$ cat src/rtl/can_cfg_sequencer.sv
// Bring-up sequencer for one CAN register port: enter reset mode, program and verify
// the timing registers, leave reset mode, wait for bus idle; arbitrates host access otherwise.
module can_cfg_sequencer #(
    parameter int unsigned BIT_TIME_CLKS = 200,
    parameter int unsigned IDLE_BITS     = 11,
    parameter int unsigned MODE_ADDR     = 0,
    parameter int unsigned BTR0_ADDR     = 6,
    parameter int unsigned BTR1_ADDR     = 7
) (
    input  logic        clk_i,
    input  logic        reg_rst_i,
    input  logic        cfg_start_i,
    input  logic [31:0] cfg_btr0_i,
    input  logic [31:0] cfg_btr1_i,
    input  logic [31:0] cfg_mode_i,
    output logic        cfg_busy_o,
    output logic        cfg_done_o,
    output logic        cfg_err_o,
    input  logic        host_we_i,
    input  logic        host_re_i,
    input  logic [7:0]  host_addr_write_i,
    input  logic [7:0]  host_addr_read_i,
    input  logic [31:0] host_data_i,
    output logic [31:0] host_data_o,
    output logic        host_ack_o,
    output logic        can_reg_we_o,
    output logic        can_reg_re_o,
    output logic [7:0]  can_reg_addr_write_o,
    output logic [7:0]  can_reg_addr_read_o,
    output logic [31:0] can_reg_data_o,
    input  logic [31:0] can_reg_data_i
);

    localparam int unsigned IdleCycles = IDLE_BITS * BIT_TIME_CLKS;
    localparam int unsigned CntW       = $clog2(IdleCycles + 1);
    localparam logic [CntW-1:0] CntLast = CntW'(IdleCycles - 1);

    typedef enum logic [3:0] {
        StIdle, StEnterRst, StWrBtr0, StWrBtr1, StRdBtr0, StChkBtr0, StRdBtr1,
        StChkBtr1, StExitRst, StWaitIdle, StDone, StHWr, StHRd, StHRdw
    } state_e;

    state_e          state_q, state_d;
    logic [CntW-1:0] cnt_q, cnt_d;
    logic            err_q, err_d;
    logic [31:0]     host_data_q;

    logic        we_d, re_d;
    logic [7:0]  addr_wr_d, addr_rd_d;
    logic [31:0] data_d;

    always_comb begin
        state_d = state_q;
        cnt_d   = '0;
        err_d   = err_q;
        unique case (state_q)
            StIdle: begin
                if (cfg_start_i) begin
                    state_d = StEnterRst;
                    err_d   = 1'b0;
                end else if (host_we_i) begin
                    state_d = StHWr;
                end else if (host_re_i) begin
                    state_d = StHRd;
                end
            end
            StEnterRst: state_d = StWrBtr0;
            StWrBtr0:   state_d = StWrBtr1;
            StWrBtr1:   state_d = StRdBtr0;
            StRdBtr0:   state_d = StChkBtr0;
            StChkBtr0: begin
                if (can_reg_data_i != cfg_btr0_i) err_d = 1'b1;
                state_d = StRdBtr1;
            end
            StRdBtr1:   state_d = StChkBtr1;
            StChkBtr1: begin
                if (can_reg_data_i != cfg_btr1_i) err_d = 1'b1;
                // On a failed readback the controller is left in reset mode.
                state_d = err_d ? StDone : StExitRst;
            end
            StExitRst:  state_d = StWaitIdle;
            StWaitIdle: begin
                if (cnt_q == CntLast) begin
                    state_d = StDone;
                end else begin
                    cnt_d = cnt_q + 1'b1;
                end
            end
            StDone:     state_d = StIdle;
            StHWr:      state_d = StIdle;
            StHRd:      state_d = StHRdw;
            StHRdw:     state_d = StIdle;
            default:    state_d = StIdle;
        endcase
    end

    // Port strobes are decoded from the next state so the registered outputs line up
    // with the state that owns them.
    always_comb begin
        we_d      = 1'b0;
        re_d      = 1'b0;
        addr_wr_d = '0;
        addr_rd_d = '0;
        data_d    = '0;
        unique case (state_d)
            StEnterRst: begin
                we_d      = 1'b1;
                addr_wr_d = 8'(MODE_ADDR);
                data_d    = 32'h1;
            end
            StWrBtr0: begin
                we_d      = 1'b1;
                addr_wr_d = 8'(BTR0_ADDR);
                data_d    = cfg_btr0_i;
            end
            StWrBtr1: begin
                we_d      = 1'b1;
                addr_wr_d = 8'(BTR1_ADDR);
                data_d    = cfg_btr1_i;
            end
            StRdBtr0: begin
                re_d      = 1'b1;
                addr_rd_d = 8'(BTR0_ADDR);
            end
            StRdBtr1: begin
                re_d      = 1'b1;
                addr_rd_d = 8'(BTR1_ADDR);
            end
            StExitRst: begin
                we_d      = 1'b1;
                addr_wr_d = 8'(MODE_ADDR);
                data_d    = {cfg_mode_i[31:1], 1'b0};
            end
            StHWr: begin
                we_d      = 1'b1;
                addr_wr_d = host_addr_write_i;
                data_d    = host_data_i;
            end
            StHRd: begin
                re_d      = 1'b1;
                addr_rd_d = host_addr_read_i;
            end
            default: ;
        endcase
    end

    always_ff @(posedge clk_i or posedge reg_rst_i) begin
        if (reg_rst_i) begin
            state_q              <= StIdle;
            cnt_q                <= '0;
            err_q                <= 1'b0;
            host_data_q          <= '0;
            can_reg_we_o         <= 1'b0;
            can_reg_re_o         <= 1'b0;
            can_reg_addr_write_o <= '0;
            can_reg_addr_read_o  <= '0;
            can_reg_data_o       <= '0;
        end else begin
            state_q              <= state_d;
            cnt_q                <= cnt_d;
            err_q                <= err_d;
            if (state_q == StHRdw) host_data_q <= can_reg_data_i;
            can_reg_we_o         <= we_d;
            can_reg_re_o         <= re_d;
            can_reg_addr_write_o <= addr_wr_d;
            can_reg_addr_read_o  <= addr_rd_d;
            can_reg_data_o       <= data_d;
        end
    end

    // Read data is valid while in StHRdw, so pass it through alongside the ack.
    assign host_data_o = (state_q == StHRdw) ? can_reg_data_i : host_data_q;
    assign host_ack_o  = (state_q == StHWr) || (state_q == StHRdw);
    assign cfg_done_o  = (state_q == StDone);
    assign cfg_err_o   = err_q;
    assign cfg_busy_o  = !((state_q == StIdle) || (state_q == StHWr) ||
                           (state_q == StHRd) || (state_q == StHRdw));

endmodule

$ cat config.mk
export PLATFORM = asap7
export DESIGN_NAME = can_cfg_sequencer
export DESIGN_NICKNAME = d
export VERILOG_FILES = /design/src/rtl/can_cfg_sequencer.sv
export SDC_FILE = /design/constraint.sdc
export NUM_CORES = 1
export LEC_CHECK = 0
export BUFFER_PORTS_ARGS = -buffer_cell BUFx2_ASAP7_75t_R
export CAP_MARGIN = 10
export CORE_MARGIN = 1.5
export CORE_UTILIZATION = 33
export CORNER = TC
export CTS_CLUSTER_SIZE = 8
export DETAILED_ROUTE_END_ITERATION = 7
export PLACE_DENSITY = 0.61
export SLEW_MARGIN = 10
export SYNTH_ARGS = -nofsm -noshare
export SYNTH_HDL_FRONTEND = slang
export SYNTH_SLANG_ARGS = --single-unit
$ cat constraint.sdc
# times in ps, capacitances in fF
create_clock -name clk_i -period 735 [get_ports clk_i]
set_input_delay 147 -clock clk_i [delete_from_list [all_inputs] [get_ports clk_i]]
set_output_delay 147 -clock clk_i [all_outputs]
set_load 1 [all_outputs]
$ cat asap7_excerpts/config.mk
# Excerpt of asap7/config.mk
# The design's config.mk overrides what is set with ?=.
export DONT_USE_CELLS          = *x1p*_ASAP7* *xp*_ASAP7*
export DONT_USE_CELLS          += SDF* ICG*
export IO_PLACER_H             ?= M4
export IO_PLACER_V             ?= M5
export MIN_ROUTING_LAYER       ?= M2
export MIN_CLK_ROUTING_LAYER   ?= M4
export MAX_ROUTING_LAYER       ?= M7
$ cat asap7_excerpts/tech.lef
# Excerpt of asap7/lef/asap7_tech_1x_201209.lef
LAYER M2
  TYPE ROUTING ;
  DIRECTION HORIZONTAL ;
  WIDTH 0.018 ;
  PITCH 0.045 0.036 ;
END M2
LAYER M3
  TYPE ROUTING ;
  DIRECTION VERTICAL ;
  PITCH 0.036 ;
  WIDTH 0.018 ;
END M3
LAYER M4
  TYPE ROUTING ;
  DIRECTION HORIZONTAL ;
  PITCH 0.048 ;
  WIDTH 0.024 ;
END M4
LAYER M5
  TYPE ROUTING ;
  DIRECTION VERTICAL ;
  PITCH 0.048 ;
  WIDTH 0.024 ;
END M5
LAYER M6
  TYPE ROUTING ;
  DIRECTION HORIZONTAL ;
  PITCH 0.064 ;
  WIDTH 0.032 ;
END M6
LAYER M7
  TYPE ROUTING ;
  DIRECTION VERTICAL ;
  PITCH 0.064 ;
  WIDTH 0.032 ;
  TYPE ROUTING ;
  DIRECTION VERTICAL ;
END M7
# Excerpt of asap7/lef/asap7sc7p5t_28_R_1x_220121a.lef
SITE asap7sc7p5t
  CLASS CORE ;
  SIZE 0.054 BY 0.270 ;
END asap7sc7p5t
$ cat asap7_excerpts/setRC.tcl
# Excerpt of asap7/setRC.tcl
# kohm/um and fF/um, for estimates until the routed wires are extracted.
set_layer_rc -layer M2 -resistance 4.62311E-02 -capacitance 1.84542E-01
set_layer_rc -layer M3 -resistance 3.63251E-02 -capacitance 1.53955E-01
set_layer_rc -layer M4 -resistance 2.03083E-02 -capacitance 1.89434E-01
set_layer_rc -layer M5 -resistance 1.93005E-02 -capacitance 1.71593E-01
set_layer_rc -layer M6 -resistance 1.18619E-02 -capacitance 1.76146E-01
set_layer_rc -layer M7 -resistance 1.25311E-02 -capacitance 1.47030E-01
set_wire_rc -signal -resistance 3.23151E-02 -capacitance 1.73323E-01
set_wire_rc -clock -resistance 5.13971E-02 -capacitance 1.44549E-01
$ cat asap7_excerpts/cells.lib
/* An excerpt, not the whole library; the values are those that the flow read. Cells: for some kinds
   of gate, the type with the most instances after synthesis (run 1). Some cells of the worst setup
   path after layout (run 1) are included. Delay tables are given for some arcs of that path, cut to
   the rows and columns near its slews and loads. Where several tables fit an arc's edges, the
   slowest sets its delay; tables that set no delay on this path are left out. Units and nominal
   conditions, the same in each file, are given once. Other cells, attributes and tables are
   omitted. */
/* asap7/lib/NLDM/asap7sc7p5t_AO_RVT_TT_nldm_211120.lib.gz */
library (asap7sc7p5t_AO_RVT_TT_nldm_211120) {
  delay_model : table_lookup;
  capacitive_load_unit (1,ff);
  leakage_power_unit : "1pW";
  time_unit : "1ps";
  voltage_unit : "1V";
  nom_temperature : 25;
  nom_voltage : 0.7;
  operating_conditions (PVT_0P7V_25C) {
    process : 1;
    temperature : 25;
    voltage : 0.7;
  }
  lu_table_template (delay_template_7x7_x1) {
    variable_1 : input_net_transition;
    variable_2 : total_output_net_capacitance;
  }
  cell (AO21x1_ASAP7_75t_R) {
    area : 0.08748;
    leakage_power () {
      value : 121.333;
    }
    pin (Y) {
      direction : output;
      function : "(A1 * A2) + (B)";
      timing () {
        related_pin : "B";
        timing_sense : positive_unate;
        timing_type : combinational;
        when : "(!A1 * A2)";
        cell_fall (delay_template_7x7_x1) {
          index_1 ("20, 40");
          index_2 ("0.72, 1.44, 2.88");
          values ( \
            "24.6174, 27.6486, 32.9208", \
            "28.9417, 32.0751, 37.433" \
          );
        }
      }
    }
    pin (A1) {
      direction : input;
      capacitance : 0.556025;
    }
    pin (A2) {
      direction : input;
      capacitance : 0.57002;
    }
    pin (B) {
      direction : input;
      capacitance : 0.570737;
    }
  }
}
/* asap7/lib/NLDM/asap7sc7p5t_INVBUF_RVT_TT_nldm_220122.lib.gz */
library (asap7sc7p5t_INVBUF_RVT_TT_nldm_211120) {
  lu_table_template (delay_template_7x7_x1) {
    variable_1 : input_net_transition;
    variable_2 : total_output_net_capacitance;
  }
  cell (BUFx3_ASAP7_75t_R) {
    area : 0.08748;
    pin (Y) {
      direction : output;
      function : "A";
      timing () {
        related_pin : "A";
        timing_sense : positive_unate;
        timing_type : combinational;
        cell_rise (delay_template_7x7_x1) {
          index_1 ("5, 10, 20, 40");
          index_2 ("46.08, 92.16");
          values ( \
            "75.7325, 136.685", \
            "77.5072, 138.462", \
            "80.6707, 141.619", \
            "85.9752, 146.954" \
          );
        }
      }
    }
    pin (A) {
      direction : input;
      capacitance : 0.62959;
    }
  }
  cell (INVx1_ASAP7_75t_R) {
    area : 0.04374;
    leakage_power () {
      value : 51.1588;
    }
    pin (Y) {
      direction : output;
      function : "!A";
    }
    pin (A) {
      direction : input;
      capacitance : 0.619928;
    }
  }
}
/* asap7/lib/NLDM/asap7sc7p5t_SEQ_RVT_TT_nldm_220123.lib */
library (asap7sc7p5t_SEQ_RVT_TT_nldm_220123) {
  lu_table_template (delay_template_7x7) {
    variable_1 : input_net_transition;
    variable_2 : total_output_net_capacitance;
  }
  cell (DFFASRHQNx1_ASAP7_75t_R) {
    area : 0.37908;
    leakage_power () {
      value : 288.555;
    }
    pin (QN) {
      direction : output;
      function : "IQN";
      timing () {
        related_pin : "CLK";
        timing_sense : non_unate;
        timing_type : rising_edge;
        cell_fall (delay_template_7x7) {
          index_1 ("20, 40");
          index_2 ("2.88, 5.76, 11.52");
          values ( \
            "72.3062, 85.7377, 107.359", \
            "77.9739, 91.4094, 113.046" \
          );
        }
      }
    }
    pin (CLK) {
      direction : input;
      capacitance : 0.462899;
    }
    pin (D) {
      direction : input;
      capacitance : 0.561679;
    }
    pin (RESETN) {
      direction : input;
      capacitance : 0.73979;
    }
    pin (SETN) {
      direction : input;
      capacitance : 1.07945;
    }
    ff (IQN,IQNN) {
      clear : "!SETN";
      clocked_on : "CLK";
      next_state : "!D";
      preset : "!RESETN";
    }
  }
}
/* asap7/lib/NLDM/asap7sc7p5t_SIMPLE_RVT_TT_nldm_211120.lib.gz */
library (asap7sc7p5t_SIMPLE_RVT_TT_nldm_211120) {
  lu_table_template (delay_template_7x7_x1) {
    variable_1 : input_net_transition;
    variable_2 : total_output_net_capacitance;
  }
  cell (AND3x1_ASAP7_75t_R) {
    area : 0.08748;
    pin (Y) {
      direction : output;
      function : "(A * B * C)";
      timing () {
        related_pin : "C";
        timing_sense : positive_unate;
        timing_type : combinational;
        cell_rise (delay_template_7x7_x1) {
          index_1 ("20, 40, 80");
          index_2 ("0.72, 1.44");
          values ( \
            "26.0358, 29.7683", \
            "28.9377, 32.7618", \
            "33.3822, 37.2865" \
          );
        }
      }
    }
    pin (A) {
      direction : input;
      capacitance : 0.589755;
    }
    pin (B) {
      direction : input;
      capacitance : 0.553015;
    }
    pin (C) {
      direction : input;
      capacitance : 0.55229;
    }
  }
  cell (NOR2x1_ASAP7_75t_R) {
    area : 0.08748;
    leakage_power () {
      value : 82.0628;
    }
    pin (Y) {
      direction : output;
      function : "(!A * !B)";
      timing () {
        related_pin : "B";
        timing_sense : negative_unate;
        timing_type : combinational;
        cell_fall (delay_template_7x7_x1) {
          index_1 ("160, 320");
          index_2 ("0.72, 1.44");
          values ( \
            "26.9752, 34.8514", \
            "36.3657, 47.0843" \
          );
        }
      }
    }
    pin (A) {
      direction : input;
      capacitance : 1.00136;
    }
    pin (B) {
      direction : input;
      capacitance : 1.01718;
    }
  }
  cell (XOR2x2_ASAP7_75t_R) {
    area : 0.16038;
    leakage_power () {
      value : 239.295;
    }
    pin (Y) {
      direction : output;
      function : "(A * !B) + (!A * B)";
    }
    pin (A) {
      direction : input;
      capacitance : 0.920837;
    }
    pin (B) {
      direction : input;
      capacitance : 0.972031;
    }
  }
}
# Word level (Yosys, flattened, before mapping)
# Cells that the tools add are included.
dict set report totals {
  register_bits 99
}
dict set report classes {
  add_sub_neg 1
  eq_ne 26
  muxes 19
  n_reduce_logical 10
}
# cell n
set ops {}
lappend ops {{32-bit case mux with 5 select lines} 1}
lappend ops {{32-bit != test} 2}
lappend ops {{8-bit case mux with 3 select lines} 2}
lappend ops {{4-bit case mux with 11 select lines} 1}
lappend ops {{4-bit equality test, second input constant} 9}
lappend ops {{32-bit two-way mux} 1}
lappend ops {{4-bit by 3-bit equality test with 1-bit output, second input constant} 6}
lappend ops {{12-bit two-way mux} 2}
lappend ops {{4-bit by 2-bit equality test with 1-bit output, second input constant} 4}
lappend ops {{4-bit two-way mux} 4}
lappend ops {{12-bit by 1-bit adder with 12-bit output, second input constant} 1}
lappend ops {{12-bit equality test, second input constant} 1}
lappend ops {{4-bit by 1-bit equality test with 1-bit output, second input constant} 2}
lappend ops {{1-bit two-way mux} 6}
lappend ops {{5-bit OR reduction} 1}
lappend ops {{4-bit zero test} 1}
lappend ops {{1-bit logical OR} 4}
lappend ops {{2-bit != test, second input constant} 2}
lappend ops {{1-bit case mux with 3 select lines} 1}
lappend ops {{3-bit AND reduction} 1}
lappend ops {{3-bit nonzero test} 1}
lappend ops {{3-bit OR reduction} 1}
lappend ops {{2-bit two-way mux} 1}
lappend ops {{1-bit zero test} 1}

# Depth between registers and ports, before layout
# Gate-level depths: netlist (run 1).
dict set report logic_depth {
  ltp_word 8
  depth_mapped 8
  depth_no_buf 7
}

# Least setup slack after synthesis (run 1)
# OpenSTA, ideal clock, no wires.
dict set report synth_timing {
  path_type {reg-to-output}
  from {reg state_q[2]}
  to {out host_data_o[10]}
  arrival_ps 252.2
  required_ps 588.0
  slack_ps 335.8
  path_stages_with_launch 8
  path_buffers 3
  path_cell_list {DFFASRHQNx1 > BUFx2 > INVx1 > AND3x1 > BUFx2 > BUFx2 > NOR2x1 > AO21x1}
}
dict set report synth_between {
  elab_chain_cells 2
}
# item line
set synth_lines {}
lappend synth_lines {{start: declaration} 43} ;# state_e state_q, state_d;
lappend synth_lines {{start signal: assignment} 149} ;# state_q <= StIdle;
lappend synth_lines {{start signal: assignment} 159} ;# state_q <= state_d;
lappend synth_lines {{4-bit equality test} 172} ;# assign host_data_o = (state_q == StHRdw) ? can_reg_data_i : host_data_q;
lappend synth_lines {{32-bit two-way mux} --}
lappend synth_lines {{end: declaration} 24} ;# output logic [31:0] host_data_o,
# Every way passes these cells.

# Worst setup path in the final report (run 1)
dict set report layout_timing {
  from {reg state_q[0]}
  to {out host_data_o[14]}
}
# The elaborated chain is that of the path after synthesis.

# Cells and area after synthesis (run 1), for the excerpt's cell types
# lib_cell n total_area_um2
set synth_cells_by_type {}
lappend synth_cells_by_type {DFFASRHQNx1 99 37.529}
lappend synth_cells_by_type {INVx1 86 3.762}
lappend synth_cells_by_type {AO21x1 68 5.949}
lappend synth_cells_by_type {NOR2x1 38 3.324}
lappend synth_cells_by_type {XOR2x2 35 5.613}
lappend synth_cells_by_type {AND3x1 20 1.750}
lappend synth_cells_by_type {{types not in the excerpt (28)} 190 22.045}
lappend synth_cells_by_type {total 536 79.971}

# Worst setup path after layout (run 1), arc by arc
# With extracted wires. A load is pins plus wire; the timer also models wire resistance, so a delay can differ from the table's value at that load.
dict set report layout_path_start {
  path_type {reg-to-output}
  launch_clk_at_ps 66.5
}
# lib_cell arc edges wire_delay_in_ps in_slew_ps load_fF arc_delay_ps t_out_ps
set layout_arcs {}
lappend layout_arcs {DFFASRHQNx1 {CLK to QN} {rise to fall} 0.0 29.6 11.20 107.9 174.4}
lappend layout_arcs {NOR2x1 {B to Y} {fall to rise} 1.1 95.6 1.88 31.0 206.5}
lappend layout_arcs {AND3x1 {C to Y} {rise to rise} 0.1 39.6 0.94 30.0 236.6}
lappend layout_arcs {BUFx3 {A to Y} {rise to rise} 0.1 16.5 58.56 76.7 313.5}
lappend layout_arcs {NOR2x1 {B to Y} {rise to fall} 34.4 221.0 0.74 30.8 378.6}
lappend layout_arcs {AO21x1 {B to Y} {fall to fall} 0.1 36.6 1.46 31.4 410.1}
lappend layout_arcs {BUFx2 {A to Y} {fall to fall} 0.1 18.5 1.67 23.7 433.8}
dict set report layout_path_end {
  arrival_ps 434.1
  required_ps 588.0
  slack_ps 153.9
}

==> results.py, run 1 <==
metrics = {
    "cells_and_area": {
        "syn_to_final_growth_pct": 33.9,
        "postLayoutCoreUtil": 0.447,
        "antenna_cells": 0,
        "nets": 1068,
        "drive_gt1_frac": 0.427,
    },
    "timing": {
        "worst_pin_slew_ps": 222,
        "fin_ws_ps": 154,
        "fin_crit_sh": 0.791,
        "timing.fmax_mhz": 1720,
        "fin_crit_ps": 581,
        "final-max-slew-violation-count": 0,
        "hold_violations": 0,
        "finalSetupViolCount": 0,
        "rsz0062_at_grt": "no",
        "clock_skew_ps": 4.88,
        "slew_headroom": 0.307,
        "tns_ps": 0,
    },
    "synthesis": {
        "yosys.area_share.simple": 0.146,
        "synth_fa_ha_area_frac": 0.00164,
        "syn-cell-area_um2": 80.0,
        "ys_seq_area_frac": 0.469,
        "yosysWarnings": 1,
        "netlist_instances": 536,
        "ys_types": 34,
        "synth_seq_cells": 99,
        "synth_compound_area_frac": 0.215,
        "synth_xor_area_frac": 0.0944,
        "synth_comb_area_leader": "compound AO/OA/AOI/OAI gates",
        "synth.avg_cell_area_um2": 0.149,
    },
    "critical_path": {
        "crit_chain": "NOR2x1, AND3x1, BUFx3, NOR2x1, AO21x1, BUFx2",
        "crit_top_cell": "NOR2x1",
        "worst-path-max-fanout": 64,
        "max_stage_delay_ps": 108,
        "start_kind": "register",
        "worst_ep_required_time_ps": 588,
        "critPathKind": "reg -> out",
        "critPathArrivalTime_ps": 434,
        "worst_path_max_delay_cell": "DFFASRHQNx1",
        "end_kind": "output pin",
    },
    "route": {
        "num_vias": 6628,
        "ant_nets": 0,
        "drc": 0,
        "routed_wl_um": 2600,
        "drtPass1Iterations": 4,
        "drt_iter0_markers": 222,
        "drt-vias-per-instance": 6.59,
        "wl_per_cell_um": 2.58,
    },
    "clock_tree": {
        "post-cts-setup-buffers": 0,
        "cts_tree": "done",
        "cts_resized": 0,
        "htreeDepth": 3,
        "path_clk_slew_ps": 31,
        "cts_hold_buf": 0,
        "cts_buffer_depth": 2,
        "cts_buffers": 9,
        "cts.sinks": 99,
        "cts_root_buf": "BUFx4",
        "clock_latency_ps": 68,
    },
    "global_route": {
        "grt_pass1_vias": 6122,
        "overflow": 0,
        "grt_max_degree": 65,
        "grt_pass1_wl_um": 3670,
        "track_usage": 0.0880,
    },
    "worst_hold_path": {
        "holdCritPathClass": "reg -> reg",
    },
    "power": {
        "power.leakage_uw": 0.0722,
        "p_per_area_nw_per_um2": 6250,
        "peakVddDrop_v": 0.00167,
        "p_total_uw": 669,
    },
    "status": {
        "status": "complete, no violations",
    },
    "die": {
        "placementRows": 57,
        "ioPinCount": 267,
        "fp.dieW_um": 18.6,
        "dieArea_um2": 345,
        "die_y_um": 18.6,
        "start_util": 0.334,
        "core_um2": 239,
    },
    "placement": {
        "dp_hpwl_um": 2160,
        "portBuffers": 265,
        "place_ws_ps": 240,
        "gp_congestion": 0.575,
    },
    "flow_run": {
        "maxCapViolCount": 0,
    },
}
-- cells by family after synthesis --
logic type / count (synthesis)
compound gates: 150
xor+xnor: 47
fa+ha+maj: 1
buf+inv: 112
flops: 99
other cells: 1
simple gates: 126
-- layer usage --
| metal | wire length [um] | global-route usage | share of wire | vias up |
|---|---|---|---|---|
| M5 | 347 | 0.0716 | 0.13 | 4 |
| M1 | - | - | - | 2435 |
| M4 | 289 | 0.0395 | 0.11 | 200 |
| M7 | 0 | 0 | 0 | - |
| M6 | 0 | 0 | 0 | 2 |
| M3 | 1000 | 0.140 | 0.39 | 475 |
| M2 | 960 | 0.193 | 0.37 | 3512 |
-- sequential cells by signal (all words and copies together) (netlist names) --
signal	cells
host_data_q	32
cnt_q	12
can_reg_data_o	32
cfg_err_o	1
state_q	4
can_reg_addr_write_o	8
can_reg_re_o	1
can_reg_we_o	1
can_reg_addr_read_o	8
-- worst paths after layout --
kind	end	start	slack (ps)	cells after the start
setup / recovery	host_data_o[14]	state_q[0]$_DFF_PP0_	154	6
hold / removal	cnt_q[10]$_DFF_PP0_	cnt_q[10]$_DFF_PP0_	72	2
setup reg to reg	can_reg_data_o[7]$_DFF_PP0_	state_q[1]$_DFF_PP0_	347	6
hold reg to reg	cnt_q[10]$_DFF_PP0_	cnt_q[10]$_DFF_PP0_	72	2
max in group asynchronous	can_reg_data_o[0]$_DFF_PP0_	reg_rst_i	467	3
min in group asynchronous	can_reg_addr_read_o[5]$_DFF_PP0_	reg_rst_i	107	2
-- Yosys cell counts, drive strengths merged --
cell type	n	area share
AND2	18	0.021
MAJ	1	0.0016
OR3	8	0.0088
AND3	20	0.022
OR2	5	0.0055
NAND2	11	0.012
INV	86	0.047
XNOR2	12	0.024
AND4	9	0.011
DFFASRHQN	99	0.47
OA222	1	0.0022
OA211	1	0.0015
OR4	9	0.011
OA21	5	0.0064
NOR3	1	0.0020
AO221	23	0.045
OAI21	2	0.0029
NOR2	38	0.042
XOR2	35	0.070
AO21	68	0.074
AND5	1	0.0015
TIEHI	1	0.00055
AOI22	1	0.0018
OA22	3	0.0055
OAI22	2	0.0036
AOI21	3	0.0044
AO32	1	0.0015
AO22	40	0.066
OR5	6	0.0088
BUF	26	0.026
-- cell type report --
| cell class | instances | area, um2 |
|---|---|---|
| fillers | 1292 | 132 |
| clock inverters | 5 | 0.744 |
| repair buffers | 268 | 19.6 |
| multi-input cells | 324 | 36.5 |
| inverters | 86 | 3.79 |
| well taps | 114 | 3.32 |
| clock buffers | 11 | 1.27 |
| tie cells | 99 | 4.33 |
| flip-flops and latches | 99 | 37.5 |
-- critical path, delay by kind of cell, from the launching register on --
family | cells | cell delay (ps)
DFF | 1 | 108
buffers and inverters | 2 | 100
and+or+nand+nor | 3 | 92
AOI/OAI and AO/OA | 1 | 31
-- cells in the final DEF, fill, tap and decap left out, types with 11 or more instances in the layout --
cell type,n
AO221x2,16
DFFASRHQNx1,99
AO22x1,40
AND2x2,16
TIEHIx1,99
XNOR2x2,11
INVx1,85
AND3x1,20
XOR2x2,35
NAND2x1,11
AO21x1,68
BUFx2,265
NOR2x1,38
-- report_power, final --
part / switching (uW) / internal, uW
Sequential: 31.7 / 218
Combinational: 147 / 178
Clock: 59.0 / 35.8
Total: 238 / 431
-- metrics by stage --
stage	instance area, um2	std cells	hold slack (ps)
after global routing	107	1006	74.3
after global placement	105	990	73.8
after CTS	107	1006	72.9
after detailed placement	105	990	73.9
final	107	1006	72.5
after floorplan	84.3	634	70.4
No activity file was read; power rests on OpenSTA's default activity.
==> inputs of run 2 (changes only) <==
Clock period 735 ps to 595 ps, I/O delays scaled along.
==> run 2 against run 1 <==
Clock skew is 0.34 ps higher. Setup slack got worse by 93 ps. Critical path depth unchanged. Core utilization grew 0.061 points. Non-clock buffer count grew 4. First-iteration DRC count is 23% lower. Register-to-register slack lost 140 ps. Combinational power rose by 26%. Largest cell class unchanged.
==> results.py, run 2 (synthesis gave the netlist of run 1 again) <==
metrics = {
    "cells_and_area": {
        "final_common_cell": "BUFx2",
        "drive_gt1_frac": 0.430,
        "multi_input_area_um2": 36.5,
        "reg.largest.list": "can_reg_data_o (32), host_data_q (32), cnt_q (12)",
        "final_cell_mix": "BUFx2 (265), DFFASRHQNx1 (99), TIEHIx1 (99)",
        "stdcell_count": 1010,
        "nets": 1072,
        "seq_area_um2": 37.5,
        "syn_to_final_growth_pct": 34.1,
        "fill_cells": 1331,
        "antenna_cells": 0,
    },
    "critical_path": {
        "reg2regPathDepth": 6,
        "critical_path.startpoint": "state_q[2]$_DFF_PP0_",
        "worst-path-max-fanout": 28,
        "worst_ep_required_time_ps": 476,
        "critPathKind": "reg -> out",
        "critPathCapture": "host_data_o[16]",
        "critPathArrivalTime_ps": 415,
        "end_kind": "output pin",
        "worstReg2RegEnd": "can_reg_data_o[2]$_DFF_PP0_",
        "rr_startpoint": "state_q[1]$_DFF_PP0_",
        "start_kind": "register",
        "rrSetupSlack_ps": 202,
    },
    "placement": {
        "portBuffers": 265,
        "gp_congestion": 0.574,
        "dp_cells": 994,
        "dp_hpwl_um": 2180,
    },
    "power": {
        "power.leakage_uw": 0.0726,
        "p_per_area_nw_per_um2": 7650,
        "p_sw_frac": 0.360,
        "combPwrFrac": 0.499,
        "power_frac_seq": 0.371,
        "peakVddDrop_v": 0.00221,
        "switching_power_uw": 295,
        "internal_power_uw": 524,
        "clockPowerShare": 0.130,
    },
    "timing": {
        "tns_ps": 0,
        "fin_crit_ps": 534,
        "slew_headroom": 0.251,
        "final-max-slew-violation-count": 0,
        "fin_crit_sh": 0.898,
        "hold_violations": 0,
        "finalSetupViolCount": 0,
        "timing.fmax_mhz": 1870,
        "clock_skew_ps": 5.22,
        "rsz0062_at_grt": "no",
        "worst_pin_slew_ps": 240,
    },
    "clock_tree": {
        "htreeDepth": 3,
        "clock_latency_ps": 68,
        "cts_resized": 0,
        "cts_tree": "done",
        "cts_hold_buf": 0,
        "cts.sinks": 99,
        "cts_buffers": 9,
        "cts_buffer_depth": 2,
        "post-cts-setup-buffers": 0,
        "path_clk_slew_ps": 33,
        "cts_root_buf": "BUFx4",
    },
    "worst_hold_path": {
        "holdCritPathClass": "in -> reg",
    },
    "route": {
        "ant_nets": 0,
        "drt-vias-per-instance": 6.62,
        "drtPass1Iterations": 4,
        "num_vias": 6691,
        "routed_wl_um": 2610,
        "drt_iter0_markers": 170,
        "m2Wirelength_um": 951,
        "m4RoutedLength_um": 299,
        "drc": 0,
        "wl_m3_um": 985,
        "wl_per_cell_um": 2.58,
    },
    "die": {
        "dieArea_um2": 345,
        "placementRows": 57,
        "die_y_um": 18.6,
        "start_util": 0.334,
        "fp.dieW_um": 18.6,
        "core_um2": 239,
        "ioPinCount": 267,
    },
    "status": {
        "status": "complete, no violations",
    },
    "global_route": {
        "overflow": 0,
        "grt_max_degree": 65,
        "grt_pass1_vias": 6306,
        "track_usage": 0.0885,
        "grt_pass1_wl_um": 3700,
    },
    "flow_run": {
        "maxCapViolCount": 0,
    },
}
## run 2: changes by cell type in the layout (fill, tap and decap cells not counted)
cell,previous run,this run
BUFx8,2,0
BUFx3,3,6
INVx4,1,0
INVx6,2,1
BUFx6f,0,1
INVx3,1,5
## run 2: cell type report
| type | count | share of cell area |
|---|---|---|
| tie | 99 | 0.0404 |
| tap | 114 | 0.0310 |
| timing repair buffer | 272 | 0.186 |
| multi-input combinational | 324 | 0.341 |
| clock inverter | 7 | 0.00775 |
| sequential | 99 | 0.350 |
| inverter | 86 | 0.0354 |
| clock buffer | 9 | 0.00857 |
## run 2: power by group through the flow
stage | logic, uW | clock network (uW) | registers [uW]
floorplan | 278 | 0 | 302
global placement | 410 | 0 | 310
detailed placement | 411 | 0 | 311
CTS | 413 | 109 | 304
global route | 432 | 114 | 308
finish | 409 | 107 | 304
## run 2: worst min path at each step
stage / startpoint / cells past startpoint / end
2_1_floorplan: cnt_q[10]$_DFF_PP0_ / 2 / cnt_q[10]$_DFF_PP0_
3_3_place_gp: cnt_q[10]$_DFF_PP0_ / 2 / cnt_q[10]$_DFF_PP0_
3_5_place_dp: cnt_q[10]$_DFF_PP0_ / 2 / cnt_q[10]$_DFF_PP0_
4_1_cts: host_addr_read_i[3] / 2 / can_reg_addr_read_o[3]$_DFF_PP0_
5_1_grt: host_addr_read_i[6] / 2 / can_reg_addr_read_o[6]$_DFF_PP0_
6_report: host_addr_read_i[5] / 2 / can_reg_addr_read_o[5]$_DFF_PP0_
## run 2: metrics by stage
stage | setup slack [ps] | cell area, um2 | total power (uW) | hold WS, ps | util
after floorplan | 213 | 84.3 | 580 | 70.4 | -
after global placement | 139 | 105 | 720 | 73.7 | 0.441
after detailed placement | 136 | 105 | 722 | 73.7 | 0.441
after CTS | 57.3 | 107 | 826 | 61.2 | 0.448
after global routing | 40.9 | 107 | 854 | 56.8 | 0.448
final | 60.8 | 107 | 820 | 62.7 | 0.448
## run 2: routing by layer
layer  track usage  vias up  part of all wire
M4          0.0342      201              0.11
M6               0        0                 0
M2           0.195     3546              0.36
M5          0.0768        0              0.14
M3           0.140      501              0.38
M1               -     2443                 -
M7               0        -                 0
## run 2: worst max-delay path, stage by stage, from the launching register on
cell and delay, ps:
DFFASRHQNx1 97, INVx1 35, AND3x1 87, BUFx6f 55, NOR2x1 16, AO21x1 27
BUFx2 22
==> inputs of run 3 (changes only) <==
Settings changed: CORE_ASPECT_RATIO from default to 1.5.
Clock period 595 ps to 630 ps, I/O delays scaled along.
==> run 3 against run 2 <==
Sequential power down 4%. Largest power group unchanged. Via count is 1.7% lower. Highest routed layer unchanged. Clock power shrank 6%. Clock-buffer cell count is the same. Wire length increased by 1.2%.
==> results.py, run 3 (synthesis gave the netlist of run 1 again) <==
metrics = {
    "timing": {
        "worst_pin_slew_ps": 213,
        "fin_crit_sh": 0.846,
        "fin_crit_ps": 533,
        "timing.fmax_mhz": 1880,
        "finalSetupViolCount": 0,
        "final-max-slew-violation-count": 0,
        "clock_skew_ps": 5.34,
        "rsz0062_at_grt": "no",
        "slew_headroom": 0.334,
        "tns_ps": 0,
        "hold_violations": 0,
    },
    "die": {
        "fp.dieW_um": 15.7,
        "die_y_um": 22.1,
        "placementRows": 70,
        "start_util": 0.333,
        "dieArea_um2": 347,
        "core_um2": 240,
        "ioPinCount": 267,
    },
    "route": {
        "drt-vias-per-instance": 6.38,
        "m4RoutedLength_um": 321,
        "drtPass1Iterations": 4,
        "num_vias": 6576,
        "wl_per_cell_um": 2.56,
        "drc": 0,
        "wl_m3_um": 1190,
        "drt_iter0_markers": 192,
        "m2Wirelength_um": 809,
        "routed_wl_um": 2640,
        "ant_nets": 0,
    },
    "cells_and_area": {
        "fill_cells": 1314,
        "drive_gt1_frac": 0.426,
        "final_common_cell": "BUFx2",
        "syn_to_final_growth_pct": 34.8,
        "reg.largest.list": "can_reg_data_o (32), host_data_q (32), cnt_q (12)",
        "antenna_cells": 0,
        "final_cell_mix": "BUFx2 (265), DFFASRHQNx1 (99), TIEHIx1 (99)",
        "nets": 1068,
    },
    "clock_tree": {
        "cts.sinks": 99,
        "path_clk_slew_ps": 32,
        "cts_buffer_depth": 2,
        "clock_latency_ps": 69,
        "cts_resized": 0,
        "cts_buffers": 9,
        "cts_hold_buf": 0,
        "post-cts-setup-buffers": 0,
        "htreeDepth": 3,
        "cts_root_buf": "BUFx4",
        "cts_tree": "done",
    },
    "global_route": {
        "grt_max_degree": 69,
        "grt_pass1_wl_um": 3800,
        "grt_pass1_vias": 6328,
        "overflow": 0,
        "track_usage": 0.0917,
    },
    "worst_hold_path": {
        "hold_depth": 2,
        "min_to": "can_reg_addr_read_o[0]$_DFF_PP0_",
        "holdCritPathClass": "in -> reg",
        "hold_start": "host_addr_read_i[0]",
    },
    "critical_path": {
        "end_kind": "output pin",
        "start_kind": "register",
        "worstReg2RegEnd": "can_reg_data_o[29]$_DFF_PP0_",
        "critPathKind": "reg -> out",
        "worst_ep_required_time_ps": 504,
        "rr_startpoint": "state_q[1]$_DFF_PP0_",
        "critPathArrivalTime_ps": 407,
        "worst-path-max-fanout": 64,
        "reg2regPathDepth": 6,
        "rrSetupSlack_ps": 232,
    },
    "power": {
        "p_total_uw": 774,
        "p_per_area_nw_per_um2": 7180,
        "power.leakage_uw": 0.0720,
        "peakVddDrop_v": 0.00202,
    },
    "placement": {
        "dp_hpwl_um": 2200,
        "portBuffers": 265,
        "gp_congestion": 0.554,
    },
    "flow_run": {
        "maxCapViolCount": 0,
    },
    "status": {
        "status": "complete, no violations",
    },
}
==> run 3: cell count changes in the layout (fill, tap and decap cells not counted) <==
cell,previous run,this run
CKINVDCx6p67,0,1
INVx4,0,4
INVx5,1,0
INVx6,1,0
BUFx3,6,2
INVx3,5,1
==> run 3: worst max-delay path by stage <==
| stage | slack [ps] | to | cells past startpoint | start |
|---|---|---|---|---|
| after floorplan | 241 | can_reg_addr_read_o[0]$_DFF_PP0_ | 1 | reg_rst_i |
| final | 97 | host_data_o[8] | 6 | state_q[0]$_DFF_PP0_ |
| after global placement | 191 | can_reg_data_o[23]$_DFF_PP0_ | 8 | can_reg_data_i[31] |
| after CTS | 116 | host_data_o[8] | 6 | state_q[0]$_DFF_PP0_ |
| after detailed placement | 192 | can_reg_data_o[5]$_DFF_PP0_ | 8 | can_reg_data_i[31] |
| after global routing | 78 | host_data_o[8] | 6 | state_q[0]$_DFF_PP0_ |
==> run 3: routing by layer <==
layer  global-route usage  part of all wire
M7                      0                 0
M6                      0                 0
M5                 0.0655              0.12
M4                 0.0542              0.12
M3                  0.175              0.45
M2                  0.161              0.31
==> run 3: report_power, final <==
| group | total (uW) | switching [uW] | internal (uW) |
|---|---|---|---|
| Sequential | 291 | 37.5 | 254 |
| Combinational | 382 | 174 | 208 |
| Clock | 101 | 68.8 | 31.7 |
| Total | 774 | 281 | 493 |
==> run 3: stage by stage <==
stage               setup slack, ps  area [um2]  hold WS [ps]  utilization  cells
floorplan                       241        84.3          70.4            -    634
global placement                191         106          73.5        0.442   1016
detailed placement              192         106          73.8        0.442   1016
CTS                             116         108          66.4        0.450   1031
global route                   78.4         108          62.5        0.450   1031
finish                         97.1         108          70.8        0.450   1031
==> run 3: final cells by class <==
class	count	area [um2]	area share
clock inverters	6	1.02	0.00946
inverters	86	3.79	0.0352
flip-flops and latches	99	37.5	0.348
well taps	140	4.08	0.0379
clock buffers	9	0.919	0.00852
repair buffers	268	19.6	0.182
tie cells	99	4.33	0.0402
multi-input cells	324	36.5	0.339
==> run 3: worst max-delay path, stage by stage (launching register included) <==
cell,delay [ps]
DFFASRHQNx1,108
NOR2x1,31
AND3x1,34
BUFx6f,37
NOR2x1,27
AO21x1,31
BUFx2,23
